This design was run with a modified .lib file in place of the original IHP SG13G2 PDK's. Gate delays, capacitances and power were changed (see the excerpt below), so these are not the results of the original IHP SG13G2. The PDK's .lef, .gds and wire RC files are unchanged.

==> config.mk <==
export PLATFORM = ihp-sg13g2
export DESIGN_NAME = fill_arbiter_flat
export DESIGN_NICKNAME = d
export VERILOG_FILES = /design/src/rtl/fill_arbiter_pkg.sv /design/src/rtl/fill_arbiter_if.sv /design/src/rtl/fill_rr_arb.sv /design/src/rtl/fill_arbiter.sv /design/src/flat_wrapper.sv
export SDC_FILE = /design/constraint.sdc
export NUM_CORES = 1
export LEC_CHECK = 0
export ABC_AREA = 1
export ABC_CLOCK_PERIOD_IN_PS = 2200
export BUFFER_PORTS_ARGS = -buffer_cell sg13g2_buf_2
export CAP_MARGIN = 20
export CORE_UTILIZATION = 45
export CTS_BUF_LIST = sg13g2_buf_8
export DETAILED_ROUTE_END_ITERATION = 6
export GPL_TIMING_DRIVEN = 0
export LIB_FILES = /design/modified/sg13g2_stdcell_typ_1p20V_25C.lib
export PLACE_DENSITY = 0.76
export SLEW_MARGIN = 20
export SYNTH_ARGS = -nofsm -noshare
export SYNTH_HDL_FRONTEND = slang
export SYNTH_SLANG_ARGS = --single-unit
==> constraint.sdc <==
create_clock -name clk -period 2.2 [get_ports clk]
set_input_delay 0 -clock clk [delete_from_list [all_inputs] [get_ports clk]]
set_output_delay 0 -clock clk [all_outputs]
set_load 0.01 [all_outputs]
==> src/rtl/fill_arbiter_pkg.sv <==
// Shared definitions for the fill arbiter: field widths, tag-word layout,
// source and state encodings, and the helpers that build the AW address and
// the stored tag word.
package fill_arbiter_pkg;

    localparam int ADDR_WIDTH   = 32;
    localparam int DATA_WIDTH   = 32;
    localparam int ID_WIDTH     = 4;
    localparam int TAG_WIDTH    = 16;
    localparam int BLANK_WIDTH  = 2;
    localparam int INDEX_WIDTH  = 10;
    localparam int OFFSET_WIDTH = 6;
    localparam int TAG_SIZE     = 2 + TAG_WIDTH + BLANK_WIDTH;

    // Low address bits that select the cache location; the rest is the tag.
    localparam int LOC_WIDTH    = INDEX_WIDTH + OFFSET_WIDTH;
    localparam int REQ_WIDTH    = ADDR_WIDTH + DATA_WIDTH;
    localparam int WORD_WIDTH   = TAG_SIZE + DATA_WIDTH;

    // Tag-word bit positions.
    localparam int VALID_BIT    = TAG_SIZE - 1;
    localparam int DIRTY_BIT    = TAG_SIZE - 2;

    typedef enum logic {
        SRC_FILL   = 1'b0,
        SRC_REFILL = 1'b1
    } src_e;

    typedef enum logic {
        S_IDLE  = 1'b0,
        S_ISSUE = 1'b1
    } state_e;

    // Cache location: tag bits cleared, index/offset bits kept.
    function automatic logic [ADDR_WIDTH-1:0] make_awaddr(input logic [ADDR_WIDTH-1:0] addr);
        logic [ADDR_WIDTH-1:0] loc;
        loc                = {ADDR_WIDTH{1'b0}};
        loc[LOC_WIDTH-1:0] = addr[LOC_WIDTH-1:0];
        return loc;
    endfunction

    // Stored tag word: {VALID, DIRTY, tag bits of the address, blank zeros}.
    function automatic logic [TAG_SIZE-1:0] make_tag_word(input logic [ADDR_WIDTH-1:0] addr,
                                                          input logic dirty);
        logic [TAG_SIZE-1:0] word;
        word                              = {TAG_SIZE{1'b0}};
        word[VALID_BIT]                   = 1'b1;
        word[DIRTY_BIT]                   = dirty;
        word[BLANK_WIDTH +: TAG_WIDTH]    = addr[ADDR_WIDTH-1:LOC_WIDTH];
        return word;
    endfunction

endpackage

==> src/rtl/fill_arbiter_if.sv <==
// Request and AXI write-channel bundle of the fill arbiter. The master
// modport is the arbiter's view; slave is the surrounding environment.
interface fill_arbiter_if;
    import fill_arbiter_pkg::*;

    logic                     fill_valid_i;
    logic                     fill_ready_o;
    logic [REQ_WIDTH-1:0]     fill_data_i;
    logic                     refill_valid_i;
    logic                     refill_ready_o;
    logic [REQ_WIDTH-1:0]     refill_data_i;
    logic [ID_WIDTH-1:0]      awid_o;
    logic [ADDR_WIDTH-1:0]    awaddr_o;
    logic                     awvalid_o;
    logic                     awready_i;
    logic [WORD_WIDTH-1:0]    wdata_o;
    logic                     wvalid_o;
    logic                     wlast_o;
    logic                     wready_i;
    logic [ID_WIDTH-1:0]      bid_i;
    logic                     bvalid_i;
    logic                     bready_o;

    modport master (
        input  fill_valid_i, fill_data_i, refill_valid_i, refill_data_i,
               awready_i, wready_i, bid_i, bvalid_i,
        output fill_ready_o, refill_ready_o, awid_o, awaddr_o, awvalid_o,
               wdata_o, wvalid_o, wlast_o, bready_o
    );

    modport slave (
        output fill_valid_i, fill_data_i, refill_valid_i, refill_data_i,
               awready_i, wready_i, bid_i, bvalid_i,
        input  fill_ready_o, refill_ready_o, awid_o, awaddr_o, awvalid_o,
               wdata_o, wvalid_o, wlast_o, bready_o
    );

endinterface

==> src/rtl/fill_rr_arb.sv <==
// Two-requester grant for fill vs refill. With FILL_ARB_RR_EN defined the
// favoured source alternates after every grant (starting with fill);
// otherwise the pointer stays parked on refill, giving refill fixed priority.
// Requests must already be qualified, so every grant is a completed accept.
module fill_rr_arb
    import fill_arbiter_pkg::*;
(
    input  logic clk,
    input  logic rst,
    input  logic req_fill,
    input  logic req_refill,
    output logic gnt_fill,
    output logic gnt_refill
);

    src_e ptr_r;

    // Pick one requester; on contention the pointer's source wins.
    always_comb begin
        gnt_fill   = 1'b0;
        gnt_refill = 1'b0;
        if (req_fill && req_refill) begin
            if (ptr_r == SRC_FILL) begin
                gnt_fill = 1'b1;
            end else begin
                gnt_refill = 1'b1;
            end
        end else if (req_fill) begin
            gnt_fill = 1'b1;
        end else if (req_refill) begin
            gnt_refill = 1'b1;
        end else begin
            gnt_fill   = 1'b0;
            gnt_refill = 1'b0;
        end
    end

`ifdef FILL_ARB_RR_EN
    // Hand preference to the other source after each grant.
    always_ff @(posedge clk) begin
        if (rst) begin
            ptr_r <= SRC_FILL;
        end else if (gnt_fill) begin
            ptr_r <= SRC_REFILL;
        end else if (gnt_refill) begin
            ptr_r <= SRC_FILL;
        end else begin
            ptr_r <= ptr_r;
        end
    end
`else
    // Refill always preferred so read-miss data lands in the cache first.
    always_ff @(posedge clk) begin
        if (rst) begin
            ptr_r <= SRC_REFILL;
        end else begin
            ptr_r <= SRC_REFILL;
        end
    end
`endif

endmodule

==> src/rtl/fill_arbiter.sv <==
// Merges tag-comparator fills and backing-memory refills into single-beat
// AXI writes of {tag word, data}, limiting writes awaiting B responses.
// Optional macro FILL_ARB_RR_EN selects round-robin instead of refill-first.
module fill_arbiter
    import fill_arbiter_pkg::*;
#(
    parameter logic [ID_WIDTH-1:0] FILL_AXI_ID     = {ID_WIDTH{1'b0}},
    parameter int                  MAX_OUTSTANDING = 8
) (
    input  logic                 clk,
    input  logic                 rst,
    fill_arbiter_if.master       bus
);

    localparam int                CNT_W    = $clog2(MAX_OUTSTANDING) + 1;
    localparam logic [CNT_W-1:0]  CNT_MAX  = CNT_W'(MAX_OUTSTANDING);
    localparam logic [CNT_W-1:0]  CNT_ZERO = CNT_W'(0);
    localparam logic [CNT_W-1:0]  CNT_ONE  = CNT_W'(1);

    state_e                  state_r;
    logic                    awvalid_r;
    logic                    wvalid_r;
    logic [ADDR_WIDTH-1:0]   awaddr_r;
    logic [WORD_WIDTH-1:0]   wdata_r;
    logic [CNT_W-1:0]        out_cnt_r;

    logic                    full_s;
    logic                    elig_fill_s;
    logic                    elig_refill_s;
    logic                    gnt_fill_s;
    logic                    gnt_refill_s;
    logic                    accept_s;
    logic                    b_dec_s;
    logic                    aw_done_s;
    logic                    w_done_s;
    logic [REQ_WIDTH-1:0]    sel_req_s;
    logic                    sel_dirty_s;
    logic [ADDR_WIDTH-1:0]   sel_addr_s;
    logic [DATA_WIDTH-1:0]   sel_data_s;

    assign full_s        = (out_cnt_r == CNT_MAX);
    assign elig_fill_s   = bus.fill_valid_i   && (state_r == S_IDLE) && !full_s;
    assign elig_refill_s = bus.refill_valid_i && (state_r == S_IDLE) && !full_s;
    assign accept_s      = gnt_fill_s || gnt_refill_s;
    assign b_dec_s       = bus.bvalid_i && (out_cnt_r != CNT_ZERO);
    assign aw_done_s     = !awvalid_r || bus.awready_i;
    assign w_done_s      = !wvalid_r  || bus.wready_i;
    assign sel_addr_s    = sel_req_s[REQ_WIDTH-1 -: ADDR_WIDTH];
    assign sel_data_s    = sel_req_s[DATA_WIDTH-1:0];

    fill_rr_arb u_arb (
        .clk        (clk),
        .rst        (rst),
        .req_fill   (elig_fill_s),
        .req_refill (elig_refill_s),
        .gnt_fill   (gnt_fill_s),
        .gnt_refill (gnt_refill_s)
    );

    // Payload and DIRTY bit of the granted source (fill = dirty write data).
    always_comb begin
        sel_req_s   = bus.fill_data_i;
        sel_dirty_s = 1'b1;
        if (gnt_refill_s) begin
            sel_req_s   = bus.refill_data_i;
            sel_dirty_s = 1'b0;
        end else begin
            sel_req_s   = bus.fill_data_i;
            sel_dirty_s = 1'b1;
        end
    end

    // Accept/issue FSM: capture on accept, hold AW and W until each handshakes.
    always_ff @(posedge clk) begin
        if (rst) begin
            state_r   <= S_IDLE;
            awvalid_r <= 1'b0;
            wvalid_r  <= 1'b0;
            awaddr_r  <= {ADDR_WIDTH{1'b0}};
            wdata_r   <= {WORD_WIDTH{1'b0}};
        end else begin
            case (state_r)
                S_IDLE: begin
                    if (accept_s) begin
                        awaddr_r  <= make_awaddr(sel_addr_s);
                        wdata_r   <= {make_tag_word(sel_addr_s, sel_dirty_s), sel_data_s};
                        awvalid_r <= 1'b1;
                        wvalid_r  <= 1'b1;
                        state_r   <= S_ISSUE;
                    end
                end
                S_ISSUE: begin
                    if (awvalid_r && bus.awready_i) begin
                        awvalid_r <= 1'b0;
                    end
                    if (wvalid_r && bus.wready_i) begin
                        wvalid_r <= 1'b0;
                    end
                    if (aw_done_s && w_done_s) begin
                        state_r <= S_IDLE;
                    end
                end
                default: begin
                    state_r   <= S_IDLE;
                    awvalid_r <= 1'b0;
                    wvalid_r  <= 1'b0;
                end
            endcase
        end
    end

    // Writes awaiting B: up on accept, down on B, a stale B at zero is dropped.
    always_ff @(posedge clk) begin
        if (rst) begin
            out_cnt_r <= CNT_ZERO;
        end else begin
            case ({accept_s, b_dec_s})
                2'b10:   out_cnt_r <= out_cnt_r + CNT_ONE;
                2'b01:   out_cnt_r <= out_cnt_r - CNT_ONE;
                default: out_cnt_r <= out_cnt_r;
            endcase
        end
    end

    assign bus.fill_ready_o   = gnt_fill_s;
    assign bus.refill_ready_o = gnt_refill_s;
    assign bus.awid_o         = FILL_AXI_ID;
    assign bus.awaddr_o       = awaddr_r;
    assign bus.awvalid_o      = awvalid_r;
    assign bus.wdata_o        = wdata_r;
    assign bus.wvalid_o       = wvalid_r;
    assign bus.wlast_o        = 1'b1;
    assign bus.bready_o       = 1'b1;

endmodule

==> src/flat_wrapper.sv <==
// flat-port wrapper written by rule: the top's interface ports become plain ports
module fill_arbiter_flat import fill_arbiter_pkg::*;
#(
    parameter logic [ID_WIDTH-1:0] FILL_AXI_ID     = {ID_WIDTH{1'b0}},
    parameter int                  MAX_OUTSTANDING = 8
)
  (clk, rst, bus_fill_valid_i, bus_fill_data_i, bus_refill_valid_i, bus_refill_data_i, bus_awready_i, bus_wready_i, bus_bid_i, bus_bvalid_i, bus_fill_ready_o, bus_refill_ready_o, bus_awid_o, bus_awaddr_o, bus_awvalid_o, bus_wdata_o, bus_wvalid_o, bus_wlast_o, bus_bready_o);
  fill_arbiter_if bus_i ();
  input  logic clk;
  input  logic rst;
  input wire logic [$bits(bus_i.fill_valid_i)-1:0] bus_fill_valid_i;
  input wire logic [$bits(bus_i.fill_data_i)-1:0] bus_fill_data_i;
  input wire logic [$bits(bus_i.refill_valid_i)-1:0] bus_refill_valid_i;
  input wire logic [$bits(bus_i.refill_data_i)-1:0] bus_refill_data_i;
  input wire logic [$bits(bus_i.awready_i)-1:0] bus_awready_i;
  input wire logic [$bits(bus_i.wready_i)-1:0] bus_wready_i;
  input wire logic [$bits(bus_i.bid_i)-1:0] bus_bid_i;
  input wire logic [$bits(bus_i.bvalid_i)-1:0] bus_bvalid_i;
  output wire logic [$bits(bus_i.fill_ready_o)-1:0] bus_fill_ready_o;
  output wire logic [$bits(bus_i.refill_ready_o)-1:0] bus_refill_ready_o;
  output wire logic [$bits(bus_i.awid_o)-1:0] bus_awid_o;
  output wire logic [$bits(bus_i.awaddr_o)-1:0] bus_awaddr_o;
  output wire logic [$bits(bus_i.awvalid_o)-1:0] bus_awvalid_o;
  output wire logic [$bits(bus_i.wdata_o)-1:0] bus_wdata_o;
  output wire logic [$bits(bus_i.wvalid_o)-1:0] bus_wvalid_o;
  output wire logic [$bits(bus_i.wlast_o)-1:0] bus_wlast_o;
  output wire logic [$bits(bus_i.bready_o)-1:0] bus_bready_o;
  assign bus_i.fill_valid_i = bus_fill_valid_i;
  assign bus_i.fill_data_i = bus_fill_data_i;
  assign bus_i.refill_valid_i = bus_refill_valid_i;
  assign bus_i.refill_data_i = bus_refill_data_i;
  assign bus_i.awready_i = bus_awready_i;
  assign bus_i.wready_i = bus_wready_i;
  assign bus_i.bid_i = bus_bid_i;
  assign bus_i.bvalid_i = bus_bvalid_i;
  assign bus_fill_ready_o = bus_i.fill_ready_o;
  assign bus_refill_ready_o = bus_i.refill_ready_o;
  assign bus_awid_o = bus_i.awid_o;
  assign bus_awaddr_o = bus_i.awaddr_o;
  assign bus_awvalid_o = bus_i.awvalid_o;
  assign bus_wdata_o = bus_i.wdata_o;
  assign bus_wvalid_o = bus_i.wvalid_o;
  assign bus_wlast_o = bus_i.wlast_o;
  assign bus_bready_o = bus_i.bready_o;
  fill_arbiter #(.FILL_AXI_ID(FILL_AXI_ID), .MAX_OUTSTANDING(MAX_OUTSTANDING)) u_core (.clk(clk), .rst(rst), .bus(bus_i));
endmodule
==> ihp-sg13g2_excerpts/config.mk <==
# From ihp-sg13g2/config.mk (excerpt)
# A value set with ?= is a default, which the design's own settings replace.
export DONT_USE_CELLS += \
sg13g2_lgcp_1 \
sg13g2_sighold \
sg13g2_slgcp_1 \
sg13g2_dfrbp_2
export IO_PLACER_V ?= Metal2
export IO_PLACER_H ?= Metal3
export CORE_MARGIN ?= 17.5
export PLACE_DENSITY ?= 0.65
export MIN_ROUTING_LAYER    ?= Metal2
export MAX_ROUTING_LAYER    ?= Metal5
==> ihp-sg13g2_excerpts/tech.lef <==
# From ihp-sg13g2/lef/sg13g2_tech.lef (excerpt)
LAYER Metal2
  TYPE ROUTING ;
  DIRECTION VERTICAL ;
  PITCH 0.48 ;
  WIDTH 0.20 ;
END Metal2
LAYER Metal3
  TYPE ROUTING ;
  DIRECTION HORIZONTAL ;
  PITCH 0.42 ;
  WIDTH 0.20 ;
END Metal3
LAYER Metal4
  TYPE ROUTING ;
  DIRECTION VERTICAL ;
  PITCH 0.48 ;
  WIDTH 0.20 ;
END Metal4
LAYER Metal5
  TYPE ROUTING ;
  DIRECTION HORIZONTAL ;
  PITCH 0.42 ;
  WIDTH 0.20 ;
END Metal5
# From ihp-sg13g2/lef/sg13g2_stdcell.lef (excerpt)
SITE CoreSite
  CLASS CORE ;
  SIZE 0.48 BY 3.78 ;
END CoreSite
==> ihp-sg13g2_excerpts/setRC.tcl <==
# From ihp-sg13g2/setRC.tcl (excerpt)
# kohm/um and pF/um, for estimates until the routed wires are extracted.
set_layer_rc -layer Metal2 -resistance 2.53519E-03 -capacitance 1.69121E-04
set_layer_rc -layer Metal3 -resistance 1.54329E-03 -capacitance 1.82832E-04
set_layer_rc -layer Metal4 -resistance 6.31424E-04 -capacitance 1.66454E-04
set_layer_rc -layer Metal5 -resistance 6.84051E-04 -capacitance 8.57431E-05
set_wire_rc -signal -resistance 2.07259E-03 -capacitance 1.73072E-04
set_wire_rc -clock -resistance 2.48603E-03 -capacitance 1.44812E-04
==> ihp-sg13g2_excerpts/modified/cells.lib <==
/* Modified .lib (not the original IHP SG13G2 values) */
/* An excerpt, not the whole library; the values are the modified ones that the flow read. Cells:
   for some kinds of gate, the type with the most total area after synthesis of run 1. Some cells of
   the worst setup path after layout of run 1 are included. Delay tables are given for some arcs of
   that path, cut to the rows and columns near its slews and loads. Further tables are examples,
   with their first few index points only. Everything else is left out. */
/* /design/modified/sg13g2_stdcell_typ_1p20V_25C.lib (modified) */
library (sg13g2_stdcell_typ_1p20V_25C) {
  delay_model : table_lookup;
  capacitive_load_unit (1,pf);
  leakage_power_unit : "1pW";
  time_unit : "1ns";
  voltage_unit : "1V";
  input_threshold_pct_fall : 50;
  input_threshold_pct_rise : 50;
  nom_voltage : 1.2;
  output_threshold_pct_fall : 50;
  output_threshold_pct_rise : 50;
  slew_lower_threshold_pct_fall : 20;
  slew_lower_threshold_pct_rise : 20;
  slew_upper_threshold_pct_fall : 80;
  slew_upper_threshold_pct_rise : 80;
  power_lut_template (POWER_7x7ds1) {
    variable_1 : input_transition_time;
    variable_2 : total_output_net_capacitance;
  }
  lu_table_template (TIMING_DELAY_7x7ds1) {
    variable_1 : input_net_transition;
    variable_2 : total_output_net_capacitance;
  }
  power_lut_template (passive_POWER_7x1ds1) {
    variable_1 : input_transition_time;
  }
  cell (sg13g2_a21oi_1) {
    area : 9.072;
    cell_leakage_power : 68.6862;
    pin (Y) {
      direction : "output";
      function : "!((A1*A2)+B1)";
      max_capacitance : 0.3;
      timing () {
        related_pin : "A1";
        timing_sense : negative_unate;
        timing_type : combinational;
        cell_rise (TIMING_DELAY_7x7ds1) {
          index_1 ("0.0186, 0.0966, 0.174");
          index_2 ("0.001, 0.0234");
          values ( \
            "0.0455029, 0.173342", \
            "0.0704684, 0.204827", \
            "0.0841345, 0.231298" \
          );
        }
      }
      internal_power () {
        related_pin : "B1";
        rise_power (POWER_7x7ds1) {
          index_1 ("0.0186, 0.0966");
          index_2 ("0.001, 0.0234, 0.039");
          values ( \
            "0.00238116, 0.00285625, 0.00281243", \
            "0.00231805, 0.00259201, 0.00264301" \
          );
        }
      }
    }
    pin (A1) {
      direction : "input";
      capacitance : 0.00241114;
    }
    pin (A2) {
      direction : "input";
      capacitance : 0.00243959;
    }
    pin (B1) {
      direction : "input";
      capacitance : 0.00230263;
    }
  }
  cell (sg13g2_buf_1) {
    area : 7.2576;
    cell_leakage_power : 91.5631;
    pin (X) {
      direction : "output";
      function : "A";
      max_capacitance : 0.3;
      timing () {
        related_pin : "A";
        timing_sense : positive_unate;
        timing_type : combinational;
        cell_rise (TIMING_DELAY_7x7ds1) {
          index_1 ("0.0186, 0.0966, 0.174, 0.3294");
          index_2 ("0.001, 0.0234, 0.039, 0.0648");
          values ( \
            "0.0432398, 0.100324, 0.138235, 0.200813", \
            "0.0721876, 0.129828, 0.167801, 0.23028", \
            "0.0902956, 0.148578, 0.186478, 0.249063", \
            "0.11563, 0.176352, 0.214182, 0.276483" \
          );
        }
      }
    }
    pin (A) {
      direction : "input";
      capacitance : 0.00190125;
    }
  }
  cell (sg13g2_dfrbpq_1) {
    area : 48.9888;
    cell_leakage_power : 377.782;
    pin (Q) {
      direction : "output";
      function : "IQ";
      max_capacitance : 0.3;
      timing () {
        related_pin : "CLK";
        timing_sense : non_unate;
        timing_type : rising_edge;
        cell_fall (TIMING_DELAY_7x7ds1) {
          index_1 ("0.0186, 0.0966, 0.174");
          index_2 ("0.0234, 0.039");
          values ( \
            "0.26558, 0.309538", \
            "0.313503, 0.357636", \
            "0.345576, 0.38966" \
          );
        }
      }
    }
    pin (CLK) {
      direction : "input";
      capacitance : 0.00321283;
      internal_power () {
        rise_power (passive_POWER_7x1ds1) {
          index_1 ("0.0186, 0.0966");
          values ( \
            "0.0128143, 0.0123662" \
          );
        }
      }
    }
    pin (D) {
      direction : "input";
      capacitance : 0.00164676;
    }
    pin (RESET_B) {
      direction : "input";
      capacitance : 0.00590053;
    }
    ff (IQ,IQN) {
      clear : "RESET_B'";
      clocked_on : "CLK";
      next_state : "D";
    }
  }
  cell (sg13g2_inv_1) {
    area : 5.4432;
    cell_leakage_power : 82.5342;
    pin (Y) {
      direction : "output";
      function : "!(A)";
      max_capacitance : 0.3;
      timing () {
        related_pin : "A";
        timing_sense : negative_unate;
        timing_type : combinational;
        cell_rise (TIMING_DELAY_7x7ds1) {
          index_1 ("0.0966, 0.174, 0.3294");
          index_2 ("0.001, 0.0234");
          values ( \
            "0.0613434, 0.196164", \
            "0.0761673, 0.247986", \
            "0.094633, 0.328154" \
          );
        }
      }
    }
    pin (A) {
      direction : "input";
      capacitance : 0.00237998;
    }
  }
  cell (sg13g2_nand2_1) {
    area : 7.2576;
    cell_leakage_power : 47.9349;
    pin (Y) {
      direction : "output";
      function : "!(A*B)";
      max_capacitance : 0.3;
      timing () {
        related_pin : "A";
        timing_sense : negative_unate;
        timing_type : combinational;
        cell_fall (TIMING_DELAY_7x7ds1) {
          index_1 ("0.0966, 0.174, 0.3294");
          index_2 ("0.001, 0.0234, 0.039");
          values ( \
            "0.0714571, 0.223559, 0.310739", \
            "0.0887931, 0.271617, 0.364756", \
            "0.112501, 0.347159, 0.456424" \
          );
        }
      }
    }
    pin (A) {
      direction : "input";
      capacitance : 0.00328996;
    }
    pin (B) {
      direction : "input";
      capacitance : 0.00339506;
    }
  }
  cell (sg13g2_nor2_1) {
    area : 7.2576;
    cell_leakage_power : 61.3634;
    pin (Y) {
      direction : "output";
      function : "!(A+B)";
      max_capacitance : 0.3;
    }
    pin (A) {
      direction : "input";
      capacitance : 0.003588;
    }
    pin (B) {
      direction : "input";
      capacitance : 0.00344449;
    }
  }
  cell (sg13g2_nor2_2) {
    area : 10.8864;
    pin (Y) {
      direction : "output";
      function : "!(A+B)";
      max_capacitance : 0.3;
      timing () {
        related_pin : "B";
        timing_sense : negative_unate;
        timing_type : combinational;
        cell_rise (TIMING_DELAY_7x7ds1) {
          index_1 ("0.0186, 0.0966");
          index_2 ("0.001, 0.0234");
          values ( \
            "0.0391367, 0.12514", \
            "0.064997, 0.167885" \
          );
        }
      }
    }
    pin (A) {
      direction : "input";
      capacitance : 0.00684792;
    }
    pin (B) {
      direction : "input";
      capacitance : 0.0066131;
    }
  }
  cell (sg13g2_o21ai_1) {
    area : 9.072;
    cell_leakage_power : 127.906;
    pin (Y) {
      direction : "output";
      function : "!((A1+A2)*B1)";
      max_capacitance : 0.3;
      timing () {
        related_pin : "A1";
        timing_sense : negative_unate;
        timing_type : combinational;
        cell_rise (TIMING_DELAY_7x7ds1) {
          index_1 ("0.0186, 0.0966, 0.174");
          index_2 ("0.001, 0.0234");
          values ( \
            "0.0661731, 0.221391", \
            "0.0943948, 0.253472", \
            "0.112745, 0.280927" \
          );
        }
      }
      internal_power () {
        related_pin : "B1";
        rise_power (POWER_7x7ds1) {
          index_1 ("0.0186, 0.0966, 0.174");
          index_2 ("0.001, 0.0234, 0.039");
          values ( \
            "0.00177792, 0.00231708, 0.00230907", \
            "0.00161691, 0.00206929, 0.0021102", \
            "0.00177258, 0.00191743, 0.00206058" \
          );
        }
      }
    }
    pin (A1) {
      direction : "input";
      capacitance : 0.00293325;
    }
    pin (A2) {
      direction : "input";
      capacitance : 0.00290632;
    }
    pin (B1) {
      direction : "input";
      capacitance : 0.00279238;
    }
  }
  cell (sg13g2_tiehi) {
    area : 7.2576;
    cell_leakage_power : 38.9043;
    pin (L_HI) {
      direction : "output";
      function : "1";
    }
  }
  cell (sg13g2_xnor2_1) {
    area : 14.5152;
    cell_leakage_power : 134.389;
    pin (Y) {
      direction : "output";
      function : "!(A^B)";
      max_capacitance : 0.3;
      timing () {
        related_pin : "A";
        timing_sense : non_unate;
        timing_type : combinational;
        cell_rise (TIMING_DELAY_7x7ds1) {
          index_1 ("0.0186, 0.0966, 0.174");
          index_2 ("0.001, 0.0234");
          values ( \
            "0.0805062, 0.275894", \
            "0.121268, 0.323503", \
            "0.14659, 0.364623" \
          );
        }
      }
    }
    pin (A) {
      direction : "input";
      capacitance : 0.00657749;
    }
    pin (B) {
      direction : "input";
      capacitance : 0.00595332;
    }
  }
}
# results with the modified .lib
== Yosys cells after proc, flatten, opt, wreduce, memory -nomap -nowiden ==
Cells that the tools add are included.

* Register bits: 73
* Input bits: 139
* Output and inout port bits: 94

* $add $sub $neg: 2
* Eq/ne operators: 6
* Mux-type cells: 16
* Bitwise logic cells: 1
* Reduce and logical (&&, ||, !) cells: 20

{| class="wikitable"
|+ Operators with widths
! cell !! number
|-
| two-way mux 64 bit || 1
|-
| two-way mux 1 bit || 11
|-
| logical AND 1 bit || 9
|-
| one-hot mux 4 bit (2 select lines) || 1
|-
| one-hot mux 1 bit (2 select lines) || 3
|-
| AND reduction 2 bit || 3
|-
| adder 4 x 1 -> 4 bit, second input constant || 1
|-
| equality test 4 bit, second input constant || 1
|-
| != test 2 bit, second input constant || 2
|-
| nonzero test 4 bit || 1
|-
| subtractor 4 x 1 -> 4 bit, second input constant || 1
|-
| zero test 1 bit || 3
|-
| logical OR 1 bit || 3
|-
| equality test 2 x 1 -> 1 bit, second input constant || 1
|-
| equality test 2 bit, second input constant || 1
|-
| != test 2 x 1 -> 1 bit, second input constant || 1
|-
| nonzero test 2 bit || 1
|-
| inverter 1 bit || 1
|}

== Longest topological paths before layout ==
Gate-level depths: netlist of run 1.

* Depth in word-level cells: 9
* Mapped depth: 12
* Gate-level depth less buffers: 11

== Hierarchy ==
A second synthesis of run 1 with hierarchy kept.

* Cells, all modules: 463
* Area, all modules: 6961.9 sq um

{| class="wikitable"
|+ By module, submodules not included
! module !! instances !! cells an instance !! area each (sq um) !! seq. area each (sq um)
|-
| fill_arbiter || 1 || 460 || 6932.8 || 3576.2
|-
| fill_rr_arb || 1 || 3 || 29.0 || 0.0
|}

== Least setup slack after synthesis of run 1 ==
OpenSTA, ideal clock, no wires.

* Path type: reg2reg
* Start point: register u_core.out_cnt_r[1]
* End point: register u_core.out_cnt_r[3]
* Setup time: 160 ps
* Data arrival time: 1198 ps
* Data required time: 2040 ps
* Path slack: 843 ps
* Stages on the path, launching flop included: 12
* Buffers on the path: 0
* Cell sequence: dfrbpq_1 nor2_2 inv_1 nor2_2 a21oi_2 nor2_2 nand2_1 o21ai_1 a21oi_2 o21ai_1 nand2_1 nor2_1

* Word-level cells in the longest chain between the ends: 9
* Elaborated cells on any way between the ends: 19
* Classes of those cells: add/sub (2); eq/ne (3); mux (6); reduce/logical (8)

{| class="wikitable"
|+ Ends and longest elaborated chain
! item !! line !! source
|-
| start, declared || fill_arbiter.sv:25 || <nowiki>logic [CNT_W-1:0] out_cnt_r;</nowiki>
|-
| start signal, assigned || fill_arbiter.sv:118 || <nowiki>2'b10: out_cnt_r <= out_cnt_r + CNT_ONE;</nowiki>
|-
| start signal, assigned || fill_arbiter.sv:119 || <nowiki>2'b01: out_cnt_r <= out_cnt_r - CNT_ONE;</nowiki>
|-
| start signal, assigned || fill_arbiter.sv:120 || <nowiki>default: out_cnt_r <= out_cnt_r;</nowiki>
|-
| equality test 4 bit || fill_arbiter.sv:41 || <nowiki>assign full_s = (out_cnt_r == CNT_MAX);</nowiki>
|-
| zero test 1 bit || fill_arbiter.sv:42, fill_arbiter.sv:43 ||
|-
| logical AND 1 bit || fill_arbiter.sv:43 || <nowiki>assign elig_refill_s = bus.refill_valid_i && (state_r == S_IDLE) && !full_s;</nowiki>
|-
| two-way mux 1 bit || fill_rr_arb.sv:30 || <nowiki>end else if (req_refill) begin</nowiki>
|-
| two-way mux 1 bit || fill_rr_arb.sv:28 || <nowiki>end else if (req_fill) begin</nowiki>
|-
| two-way mux 1 bit || fill_rr_arb.sv:22 || <nowiki>if (req_fill && req_refill) begin</nowiki>
|-
| logical OR 1 bit || fill_arbiter.sv:44 || <nowiki>assign accept_s = gnt_fill_s || gnt_refill_s;</nowiki>
|-
| equality test 2 x 1 -> 1 bit or equality test 2 bit (tied branches) || fill_arbiter.sv:117 || <nowiki>case ({accept_s, b_dec_s})</nowiki>
|-
| one-hot mux 4 bit (2 select lines) or nonzero test 2 bit (tied branches) || - ||
|}

Parallel ways exist; a longest one is shown, timed or not.
A chain may end at the register's enable or synchronous reset.

== Worst setup path in the final report of run 1 ==
* Start point: register u_core.out_cnt_r[1]
* End point: register u_core.wdata_r[21], in the netlist u_core.bus.wdata_o[21]

* Word-level cells in the longest chain between the ends: 8
* Elaborated cells on any way between the ends: 13
* Classes of those cells: eq/ne (1); mux (6); reduce/logical (6)

{| class="wikitable"
|+ Ends and longest elaborated chain
! item !! line !! source
|-
| equality test 4 bit * || fill_arbiter.sv:41 ||
|-
| zero test 1 bit * || fill_arbiter.sv:42, fill_arbiter.sv:43 ||
|-
| logical AND 1 bit || fill_arbiter.sv:43 ||
|-
| two-way mux 1 bit || fill_rr_arb.sv:30 ||
|-
| two-way mux 1 bit || fill_rr_arb.sv:28 ||
|-
| two-way mux 1 bit || fill_rr_arb.sv:22 ||
|-
| logical OR 1 bit || fill_arbiter.sv:44 ||
|-
| AND reduction 2 bit (no source line) || - ||
|-
| end signal, assigned || fill_arbiter.sv:80 || <nowiki>wdata_r <= {WORD_WIDTH{1'b0}};</nowiki>
|-
| end signal, assigned || fill_arbiter.sv:86 || <nowiki>wdata_r <= {make_tag_word(sel_addr_s, sel_dirty_s), sel_data_s};</nowiki>
|-
| end, declared || fill_arbiter.sv:24 || <nowiki>logic [WORD_WIDTH-1:0] wdata_r;</nowiki>
|}

Mark *: on every way between the ends. The rest lies on a longest branch, timed or not.

== Cells and area after synthesis of run 1, for the excerpt's cell types ==
{| class="wikitable"
|+ Instances and area
! cell !! number !! total area (sq um)
|-
| dfrbpq_1 || 73 || 3576.2
|-
| a21oi_1 || 137 || 1242.9
|-
| o21ai_1 || 75 || 680.4
|-
| nand2_1 || 69 || 500.8
|-
| buf_1 || 59 || 428.2
|-
| nor2_1 || 14 || 101.6
|-
| inv_1 || 12 || 65.3
|-
| xnor2_1 || 3 || 43.5
|-
| nor2_2 || 3 || 32.7
|-
| tiehi || 1 || 7.3
|-
| types not in the excerpt (7) || 12 || 130.6
|-
| all cells || 458 || 6809.4
|}

== Worst setup path after layout of run 1, arc by arc ==
With extracted wires. A load is pins plus wire; the timer also models wire resistance, so a delay can differ from the table's value at that load.

* Path type: reg2reg
* Clock arrival at the launching flip-flop: 0.1778 ns

{| class="wikitable"
|+ Arc by arc
! cell !! arc !! transitions !! input wire delay (ns) !! input slew (ns) !! fanout !! load capacitance (pF) !! cell delay (ns) !! output arrival (ns)
|-
| dfrbpq_1 || CLK -> Q || rise -> fall || 0.0000 || 0.0242 || 5 || 0.0260 || 0.2762 || 0.4540
|-
| nor2_2 || A -> Y || fall -> rise || 0.0004 || 0.1087 || 3 || 0.0122 || 0.1294 || 0.5838
|-
| inv_1 || A -> Y || rise -> fall || 0.0001 || 0.0946 || 1 || 0.0074 || 0.0943 || 0.6783
|-
| nor2_2 || B -> Y || fall -> rise || 0.0000 || 0.0643 || 3 || 0.0146 || 0.1123 || 0.7906
|-
| nor2_1 || B -> Y || rise -> fall || 0.0001 || 0.1022 || 4 || 0.0173 || 0.1271 || 0.9178
|-
| inv_1 || A -> Y || fall -> rise || 0.0003 || 0.1000 || 3 || 0.0096 || 0.1142 || 1.0323
|-
| buf_1 || A -> X || rise -> rise || 0.0001 || 0.0917 || 8 || 0.0417 || 0.1719 || 1.2042
|-
| buf_1 || A -> X || rise -> rise || 0.0010 || 0.1522 || 3 || 0.0181 || 0.1294 || 1.3347
|-
| buf_1 || A -> X || rise -> rise || 0.0002 || 0.0724 || 8 || 0.0421 || 0.1657 || 1.5007
|-
| nand2_1 || A -> Y || rise -> fall || 0.0007 || 0.1536 || 1 || 0.0070 || 0.1308 || 1.6322
|-
| a21oi_1 || A1 -> Y || fall -> rise || 0.0001 || 0.0968 || 1 || 0.0082 || 0.1135 || 1.7458
|}

* Data arrival time: 1.7459 ns
* Data required time: 2.2053 ns
* Path slack: 0.4594 ns

# results with the modified .lib
==> qor.csv, run 1 <==
metric;value;unit
status;finished with violations;
violations;max-fanout violations;
wire_per_inst;24.3;um
synth.area.top_cells;dfrbpq_1 53%, a21oi_1 18%, o21ai_1 10%;
taps;0;
die_h;158;um
die_area;25000;sq um
synth.distinct_cells;17;
fin_setup_tns;0;ns
power;4.58;mW
grt_pass1_vias;4318;
worstSetupEndpointType;flip-flop;
cts_tree;done;
critPathKind;reg2reg;
slowest_stage;dfrbpq_1;
crit_arrival;1.75;ns
drv_fanout;1;
coreArea;14800;sq um
start_kind;flip-flop;
antenna_found_initial;0;
synth_top_area_share;52.5;%
holdCritPathClass;in2reg;
grt_max_degree;17;
path_clk_slew;0.03;ns
cp_data_required_time;2.21;ns
die_x;158;um
grt_setup_unrepaired;no;
peakVddDrop;15.3;mV
wl_metal4;728;um
dp_hpwl;16.5;mm
path_max_fanout;8;
synth_top_cell_by_area;dfrbpq_1;
drive_gt1_share;27.5;%
antenna_left;0;
postCtsSetupBuffers;0;
yosys_warnings;1;
via_per_inst;5.12;
tightest_slew;0.274;ns
finClkSkew;0.00347;ns
yosysSeqAreaShare;52.5;%
wl_metal2;11.3;mm
nets;971;
via_count;4283;
power_density;441;nW/um^2
place_area;9600;sq um
grt_pass1_wl;29.7;mm
antenna-diode-count;0;
clockRootBuffer;buf_8;
place.port_buffers;204;
hold_viol;0;
grt_use_total;10.7;%
gp_congestion;0.569;
slowest_delay;0.28;ns
setup_viol;0;
rows;32;
p_leak;246;nW
drtPass1Iterations;4;
synth_flop_cell;dfrbpq_1;
htreeDepth;4;
crit_family;buffers and inverters;
cts_max_path_buffers;2;
drtIter0Drc;185;
drc;0;
wl;20.3;mm
drv_cap;0;
num_io_pins;233;
cts_made_buffers;17;
period_needed;1.74;ns
synth_seq_cells;73;
synth.most_common_cell;a21oi_1;
cts_num_sinks;73;
slew_violations;0;
start_util;46.0;%
fmax;0.575;GHz
yosys-top-cells-count;137 x a21oi_1, 75 x o21ai_1, 73 x dfrbpq_1, 69 x nand2_1, 59 x buf_1;
grt_overflow;0;
insertion_delay;0.18;ns
dr_wl_metal3;8.26;mm
syn_inst;458;
min_period_over_period;79.1;%
critPathBufInv;5;
stdcell_area;10400;sq um
syn_area;6810;sq um
critPathMostFrequentCell;buf_1;
slew_headroom;89.1;%
syn_area_per_cell;14.9;sq um
syn_to_final_growth;52.5;%
cp_cell_sequence;nor2_2 > inv_1 > nor2_2 > nor2_1 > inv_1 > buf_1 > buf_1 > buf_1 > nand2_1 > a21oi_1;
[worst register-to-register path: stages (launching register included)]
cell      delay (ns)
dfrbpq_1        0.28
nor2_2          0.13
inv_1           0.09
nor2_2          0.11
nor2_1          0.13
inv_1           0.11
buf_1           0.17
buf_1           0.13
buf_1           0.17
nand2_1         0.13
a21oi_1         0.11
[layer usage]
layer | track usage, % | up-vias | part of all wire [%]
Metal4 | 0.202 | 2 | 3.6
Metal2 | 28.7 | 1878 | 56
Metal1 | - | 2257 | -
Metal5 | 0 | - | 0.0099
Metal3 | 15.5 | 146 | 41
[worst paths after layout]
path	startpoint	end	slack, ns	depth (start not counted)
max	u_core.out_cnt_r[1]	u_core.bus.wdata_o[21]	0.46	10
min	bus_refill_data_i[40]	u_core.bus.awaddr_o[8]	0.009	3
max reg2reg	u_core.out_cnt_r[1]	u_core.bus.wdata_o[21]	0.46	10
min reg2reg	u_core.bus.wdata_o[28]	u_core.bus.wdata_o[28]	0.37	2
[power breakdown]
group          switching (mW)  internal, mW
clock                   0.370         0.430
sequential              0.103          2.55
combinational           0.691         0.434
total                    1.16          3.42
[state kept, by name, summed over array words and instances, names as in the netlist]
register,cells
u_core.bus.awaddr_o,16
u_core.out_cnt_r,4
u_core.bus.wvalid_o,1
u_core.bus.awvalid_o,1
u_core.state_r,1
u_core.bus.wdata_o,50
[cell type report]
class	instances	area, sq um
Clock buffer	17	401
Multi-Input combinational cell	309	2690
Fill cell	735	4420
Tie cell	97	704
Sequential cell	73	3580
Inverter	14	79.8
Buffer	60	452
Timing Repair Buffer	260	2450
Clock inverter	7	38.1
[repair_timing]
item	CTS	global route
endpoints found under the hold margin	17	5
resized for setup	0	0
hold buffers	16	5
[layout by cell type, fill, tap and decap left out]
master | synthesis | layout
nand2_2 | 1 | 1
o21ai_1 | 75 | 75
nor3_1 | 3 | 3
inv_1 | 12 | 19
tielo | 1 | 22
buf_8 | 1 | 18
dfrbpq_1 | 73 | 73
a21oi_2 | 2 | 2
xnor2_1 | 3 | 3
nor2_1 | 14 | 14
nor2b_1 | 2 | 2
nor2_2 | 3 | 3
a21oi_1 | 137 | 137
buf_1 | 59 | 94
nand2_1 | 69 | 69
dlygate4sd3_1 | 0 | 21
buf_2 | 0 | 204
tiehi | 1 | 75
inv_2 | 2 | 2
[logic make-up after synthesis]
| logic type | after synthesis | synth area share [%] |
|---|---|---|
| buffers and inverters | 74 | 7.81 |
| xor gates and xnor gates | 3 | 0.639 |
| DFF | 73 | 52.5 |
| AOI/OAI and AO/OA | 214 | 28.7 |
| and+or+nand+nor | 92 | 10.2 |
| other | 2 | 0.213 |
[per-stage QoR]
stage	utilization, %	setup WS (ns)	cells	hold slack (ns)
2_1_floorplan	-	0.843	553	0.0623
3_3_place_gp	63.1	0.612	757	0.127
3_5_place_dp	64.9	0.488	792	0.130
4_1_cts	69.6	0.433	832	0.0000118
5_1_grt	70.1	0.259	837	0.000207
6_report	70.1	0.459	837	0.00927
Note: power is estimated with default switching activity, not from simulation.
==> inputs of run 2 (changes only) <==
--- a/config.mk
+++ b/config.mk
@@ -6,7 +6,7 @@
 export NUM_CORES = 1
 export LEC_CHECK = 0
 export ABC_AREA = 1
-export ABC_CLOCK_PERIOD_IN_PS = 2200
+export ABC_CLOCK_PERIOD_IN_PS = 1800
 export BUFFER_PORTS_ARGS = -buffer_cell sg13g2_buf_2
 export CAP_MARGIN = 20
 export CORE_UTILIZATION = 45
==> constraint.sdc (replaced) <==
create_clock -name clk -period 1.8 [get_ports clk]
set_input_delay 0 -clock clk [delete_from_list [all_inputs] [get_ports clk]]
set_output_delay 0 -clock clk [all_outputs]
set_load 0.01 [all_outputs]
# results with the modified .lib
==> run 2 against run 1 <==
Against the previous run: the run still ends with max-fanout violations unresolved; largest cell class unchanged; flip-flop and latch count unchanged; clock-buffer cell count is the same; sequential share of layout area about the same; worst setup slack lost 0.31 ns; core utilization increased by 0.061 points; worst hold slack got worse by 0.0014 ns; clock power grew 22%; non-clock buffer count is the same; first-iteration DRC count rose by 8.1%; power increased by 22%.
==> qor.csv, run 2 (synthesized netlist as in run 1, its figures left out) <==
metric;value;unit;change
status;finished with violations;;
violations;max-fanout violations;;
via_per_inst;5.12;;about the same
die_x;158;um;unchanged
cp_data_required_time;1.82;ns;-0.39 ns
start_kind;flip-flop;;
crit_arrival;1.67;ns;-0.08 ns
place.port_buffers;204;;unchanged
fin_setup_tns;0;ns;unchanged
via_count;4284;;+0.023%
cts_max_path_buffers;2;;unchanged
antenna_left;0;;unchanged
drv_cap;0;;unchanged
grtUsagemetal3;15.5;%;unchanged
critPathMostFrequentCell;nor2_2;;
tightest_slew;0.270;ns;-0.00386 ns
wire_per_inst;24.3;um;about the same
grt.metal2_usage;28.7;%;unchanged
critPathBufInv;5;;unchanged
cts_made_buffers;17;;unchanged
power;5.61;mW;+22%
drv_fanout;1;;unchanged
slowest_delay;0.27;ns;about the same
nets;971;;unchanged
power_density;539;nW/um^2;+22%
coreArea;14800;sq um;unchanged
grt_pass1_wl;29.7;mm;unchanged
htreeDepth;4;;unchanged
clockRootBuffer;buf_8;;
critPathKind;reg2reg;;
drive_gt1_share;28.0;%;+0.48 points
path_max_fanout;8;;unchanged
gp_congestion;0.569;;unchanged
cp_cell_sequence;nor2_2 > inv_1 > nor2_2 > nor2_2 > inv_1 > buf_2 > buf_1 > buf_1 > nand2_1 > a21oi_1;;
grt_setup_unrepaired;no;;
insertion_delay;0.18;ns;about the same
top_usage_layer;Metal2;;
antenna-diode-count;0;;unchanged
layout_commonest_cell;buf_2;;
fmax;0.607;GHz;+5.6%
die_h;158;um;unchanged
path_clk_slew;0.03;ns;about the same
wl;20.3;mm;about the same
period_needed;1.65;ns;-0.0928 ns
die_area;25000;sq um;unchanged
drtPass1Iterations;4;;unchanged
r2r_slack;0.15;ns;-0.31 ns
peakVddDrop;18.7;mV;+22%
drc;0;;unchanged
holdCritPathClass;in2reg;;
rows;32;;unchanged
grt_overflow;0;;unchanged
worstSetupEndpointType;flip-flop;;
syn_to_final_growth;52.7;%;about the same
slew_violations;0;;unchanged
slew_headroom;89.2;%;+0.15 points
grt_pass1_vias;4318;;unchanged
setup_viol;0;;unchanged
antenna_found_initial;0;;unchanged
cts_tree;done;;
metal4_usage;0.202;%;unchanged
p_leak;246;nW;-0.23%
drtIter0Drc;200;;+8.1%
dp_hpwl;16.5;mm;unchanged
finClkSkew;0.00391;ns;+0.000433 ns
crit_family;buffers and inverters;;
final_cell_mix;207 x buf_2, 137 x a21oi_1, 91 x buf_1;;
largest_reg_flops;50;;unchanged
min_period_over_period;91.5;%;+12 points
grt_use_total;10.7;%;unchanged
taps;0;;unchanged
start_util;46.0;%;unchanged
cts_num_sinks;73;;unchanged
slowest_stage;dfrbpq_1;;
num_io_pins;233;;unchanged
grt_max_degree;17;;unchanged
postCtsSetupBuffers;0;;unchanged
hold_viol;0;;unchanged
run 2: worst paths after layout:
kind                                              from                endpoint  cells past startpoint
worst min-delay path             bus_refill_data_i[40]  u_core.bus.awaddr_o[8]                      3
worst max-delay path               u_core.out_cnt_r[1]  u_core.bus.wdata_o[10]                     10
worst max register to register     u_core.out_cnt_r[1]  u_core.bus.wdata_o[10]                     10
worst min register to register  u_core.bus.wdata_o[28]  u_core.bus.wdata_o[28]                      2
run 2: layout make-up:
cell class,count,area [sq um]
fillers,738,4410
flip-flops and latches,73,3580
multi-input cells,309,2690
repair buffers,260,2450
tie cells,97,704
plain buffers,60,452
clock buffers,17,401
inverters,14,79.8
clock inverters,7,38.1
run 2: stage by stage:
stage | hold WS (ns) | std cells | worst slack [ns] | cell area [sq um] | utilization [%]
after detailed placement | 0.130 | 792 | 0.0881 | 9600 | 64.9
after CTS | 0.0000118 | 832 | 0.0328 | 10300 | 69.6
after global placement | 0.127 | 757 | 0.212 | 9350 | 63.1
after floorplan | 0.0623 | 553 | 0.443 | 7500 | -
final | 0.00786 | 837 | 0.152 | 10400 | 70.2
after global routing | 0.000207 | 837 | 0.000931 | 10400 | 70.2
run 2: timing repair:
item                                    in CTS  in global routing
hold buffers                                16                  5
endpoints found under the hold margin       17                  5
gates resized for setup                      0                  4
endpoints found under the setup margin       0                 35
run 2: where the power goes:
part / internal [mW] / switching (mW) / total [mW]
sequential: 3.12 / 0.126 / 3.25
clock: 0.526 / 0.453 / 0.979
combinational: 0.534 / 0.847 / 1.38
run 2: metal layers:
| metal | routed length (um) | share of wire, % |
|---|---|---|
| Metal5 | 16 | 0.079 |
| Metal4 | 739 | 3.6 |
| Metal3 | 8240 | 41 |
| Metal2 | 11300 | 56 |
run 2: worst reg2reg max path, stage by stage (launching register included):
cell      delay (ns)
dfrbpq_1        0.27
nor2_2          0.14
inv_1           0.10
nor2_2          0.13
nor2_2          0.10
inv_1           0.10
buf_2           0.14
buf_1           0.12
buf_1           0.18
nand2_1         0.12
a21oi_1         0.09
==> inputs of run 3 (changes only) <==
--- a/config.mk
+++ b/config.mk
@@ -5,7 +5,6 @@
 export SDC_FILE = /design/constraint.sdc
 export NUM_CORES = 1
 export LEC_CHECK = 0
-export ABC_AREA = 1
 export ABC_CLOCK_PERIOD_IN_PS = 1800
 export BUFFER_PORTS_ARGS = -buffer_cell sg13g2_buf_2
 export CAP_MARGIN = 20
@@ -14,7 +13,7 @@
 export DETAILED_ROUTE_END_ITERATION = 6
 export GPL_TIMING_DRIVEN = 0
 export LIB_FILES = /design/modified/sg13g2_stdcell_typ_1p20V_25C.lib
-export PLACE_DENSITY = 0.76
+export PLACE_DENSITY = 0.73
 export SLEW_MARGIN = 20
 export SYNTH_ARGS = -nofsm -noshare
 export SYNTH_HDL_FRONTEND = slang
# results with the modified .lib
==> run 3 against run 2 <==
Against the previous run: via count up 10%; register-to-register slack better by 0.06 ns; sequential power down 14%; non-clock buffer count down 1; worst hold slack better by 0.059 ns; final area up 8.0%; core utilization down 4.3 points; critical path depth down 1; clock power up 0.4%; the flow still finishes with violations (max-fanout violations).
==> qor.csv, run 3 <==
metric;value;unit;change
status;finished with violations;;
violations;max-fanout violations;;
power_density;402;nW/um^2;-25%
worstSetupEndpointType;flip-flop;;
syn_inst;581;;+27%
cts_max_path_buffers;2;;unchanged
via_per_inst;4.99;;-2.5%
coreArea;17000;sq um;+15%
dp_hpwl;18.2;mm;+9.9%
stdcell_area;11200;sq um;+8.0%
crit_start;u_core.out_cnt_r[3];;
grt_pass1_wl;33.0;mm;+11%
gp_congestion;0.599;;+5.3%
final_cell_mix;213 x buf_2, 204 x nor2_1, 90 x buf_1;;
cp_data_required_time;1.78;ns;-0.04 ns
slowest_stage;dfrbpq_1;;
synth_flop_cell;dfrbpq_1;;
postCtsSetupBuffers;0;;unchanged
synth.distinct_cells;28;;+11
setup_viol;0;;unchanged
path_max_fanout;8;;unchanged
slowest_delay;0.29;ns;+0.02 ns
synth_xor_area_share;0.183;%;-0.46 points
drtPass1Iterations;4;;unchanged
cts_tree;done;;
yosys_warnings;1;;unchanged
yosysSeqAreaShare;45.0;%;-7.5 points
die_area;28200;sq um;+13%
taps;0;;unchanged
start_kind;flip-flop;;
die_x;168;um;+6.3%
htreeDepth;4;;unchanged
hold_viol;0;;unchanged
tightest_slew;0.226;ns;-0.0444 ns
synth.area.top_cells;dfrbpq_1 45%, nor2_1 19%, a22oi_1 8.6%;;
peakVddDrop;6.03;mV;-68%
num_io_pins;233;;unchanged
antenna-diode-count;0;;unchanged
syn_to_final_growth;41.2;%;
yosys-mux-area-fraction;1.19;%;+1.2 points
cts_made_buffers;17;;unchanged
antenna_found_initial;0;;unchanged
drv_fanout;1;;unchanged
place_area;10800;sq um;+12%
place.port_buffers;202;;-0.98%
drtIter0Drc;259;;+30%
holdCritPathClass;in2reg;;
reg2reg_depth;9;;-1
synth-compound-area-share;9.97;%;-19 points
largest_reg_flops;50;;unchanged
via_count;4718;;+10%
dp_cells;920;;+16%
drv_cap;0;;unchanged
worstSetupEndpoint;u_core.bus.awaddr_o[13];;
finClkSkew;0.00330;ns;-0.000611 ns
grt_overflow;0;;unchanged
fin_setup_tns;0;ns;unchanged
synth.most_common_cell;nor2_1;;
wl;21.6;mm;+6.5%
grt_setup_unrepaired;no;;
final_cells;945;;+13%
slew_violations;0;;unchanged
syn_area_per_cell;13.7;sq um;-7.9%
cts_hold_buf;0;;-16
worstReg2RegEnd;u_core.bus.awaddr_o[13];;
synthSimpleGateAreaFrac;28.1;%;+18 points
nets;1079;;+11%
rows;34;;+6.3%
insertion_delay;0.18;ns;about the same
synth_top_cell_by_area;dfrbpq_1;;
syn_area;7950;sq um;+17%
grt_max_degree;17;;unchanged
wire_per_inst;22.9;um;-5.7%
p_leak;307;nW;+25%
min_path_cells;3;;unchanged
grt_pass1_vias;5010;;+16%
fmax;0.630;GHz;+3.7%
critPathKind;reg2reg;;
crit_arrival;1.57;ns;-0.10 ns
r2r_slack;0.21;ns;+0.06 ns
layout_commonest_cell;buf_2;;
slew_headroom;91.0;%;+1.8 points
clockRootBuffer;buf_8;;
synth_seq_cells;73;;unchanged
grt_use_total;10.4;%;-0.29 points
timing.rr.start;u_core.out_cnt_r[3];;
cp_cell_sequence;nor2b_2 > a21o_1 > buf_2 > buf_8 > buf_2 > buf_8 > buf_1 > nor2_1 > nor3_1;;
antenna_left;0;;unchanged
synth_top_area_share;45.0;%;-7.5 points
min_period_over_period;88.2;%;-3.3 points
yosys-top-cells-count;204 x nor2_1, 73 x dfrbpq_1, 67 x nor3_1, 66 x inv_1, 63 x a22oi_1;;
synth_comb_area_leader;simple AND/OR/NAND/NOR gates;;
drive_gt1_share;26.6;%;-1.4 points
cts_num_sinks;73;;unchanged
path_clk_slew;0.02;ns;about the same
start_util;46.7;%;+0.71 points
drc;0;;unchanged
period_needed;1.59;ns;-0.0595 ns
die_h;168;um;+6.3%
## run 3: area by class of cell
| class | instances | area (sq um) |
|---|---|---|
| plain buffers | 74 | 860 |
| fillers | 913 | 5800 |
| tie cells | 97 | 704 |
| clock buffers | 17 | 401 |
| clock inverters | 7 | 38.1 |
| multi-input cells | 365 | 3140 |
| repair buffers | 245 | 2150 |
| flip-flops and latches | 73 | 3580 |
| inverters | 67 | 367 |
## run 3: worst min path at each step
| stage | startpoint | end | slack [ns] |
|---|---|---|---|
| after floorplan | bus_fill_valid_i | bus_fill_ready_o | 0.14 |
| after global placement | bus_refill_valid_i | bus_refill_ready_o | 0.24 |
| after detailed placement | bus_refill_valid_i | bus_refill_ready_o | 0.24 |
| after CTS | rst | u_core.bus.wdata_o[15] | 0.06 |
| after global routing | rst | u_core.bus.wdata_o[15] | 0.08 |
| final | rst | u_core.bus.wdata_o[15] | 0.07 |
## run 3: worst max-delay path, delay by kind of cell, from the launching register on
family	cells	cell delay (ns)
AND/OR/NAND/NOR	3	0.46
AO/OA/AOI/OAI	1	0.12
buffers and inverters	5	0.52
flip-flops	1	0.29
## run 3: through the flow
stage	power [mW]	setup slack, ns	hold WS [ns]	util [%]
floorplan	3.24	0.676	0.143	-
global placement	3.50	0.613	0.244	61.5
detailed placement	3.54	0.119	0.242	63.3
CTS	4.54	0.0808	0.0577	65.9
global route	4.70	0.0218	0.0758	65.9
finish	4.51	0.212	0.0669	65.9
## run 3: cells by family after synthesis
kind of cell | count (synthesis)
AND/OR/NAND/NOR | 285
buffers and inverters | 141
other | 2
XOR/XNOR | 1
multiplexers | 5
flip-flops | 73
AO/OA/AOI/OAI | 74
## run 3: timing repair
action	CTS	global route
gates resized for setup	0	1
endpoints found under the hold margin	0	0
setup endpoints to repair	0	13
## run 3: power by group
group,internal (mW),switching [mW]
combinational,0.312,0.408
sequential,2.76,0.0500
clock,0.526,0.456
## run 3: per-layer routing
layer	track usage, %	vias to the layer above	wire length [um]
Metal1	-	2536	-
Metal2	24.6	2082	10800
Metal3	17.7	100	10400
Metal4	0	0	473
Metal5	0	-	0
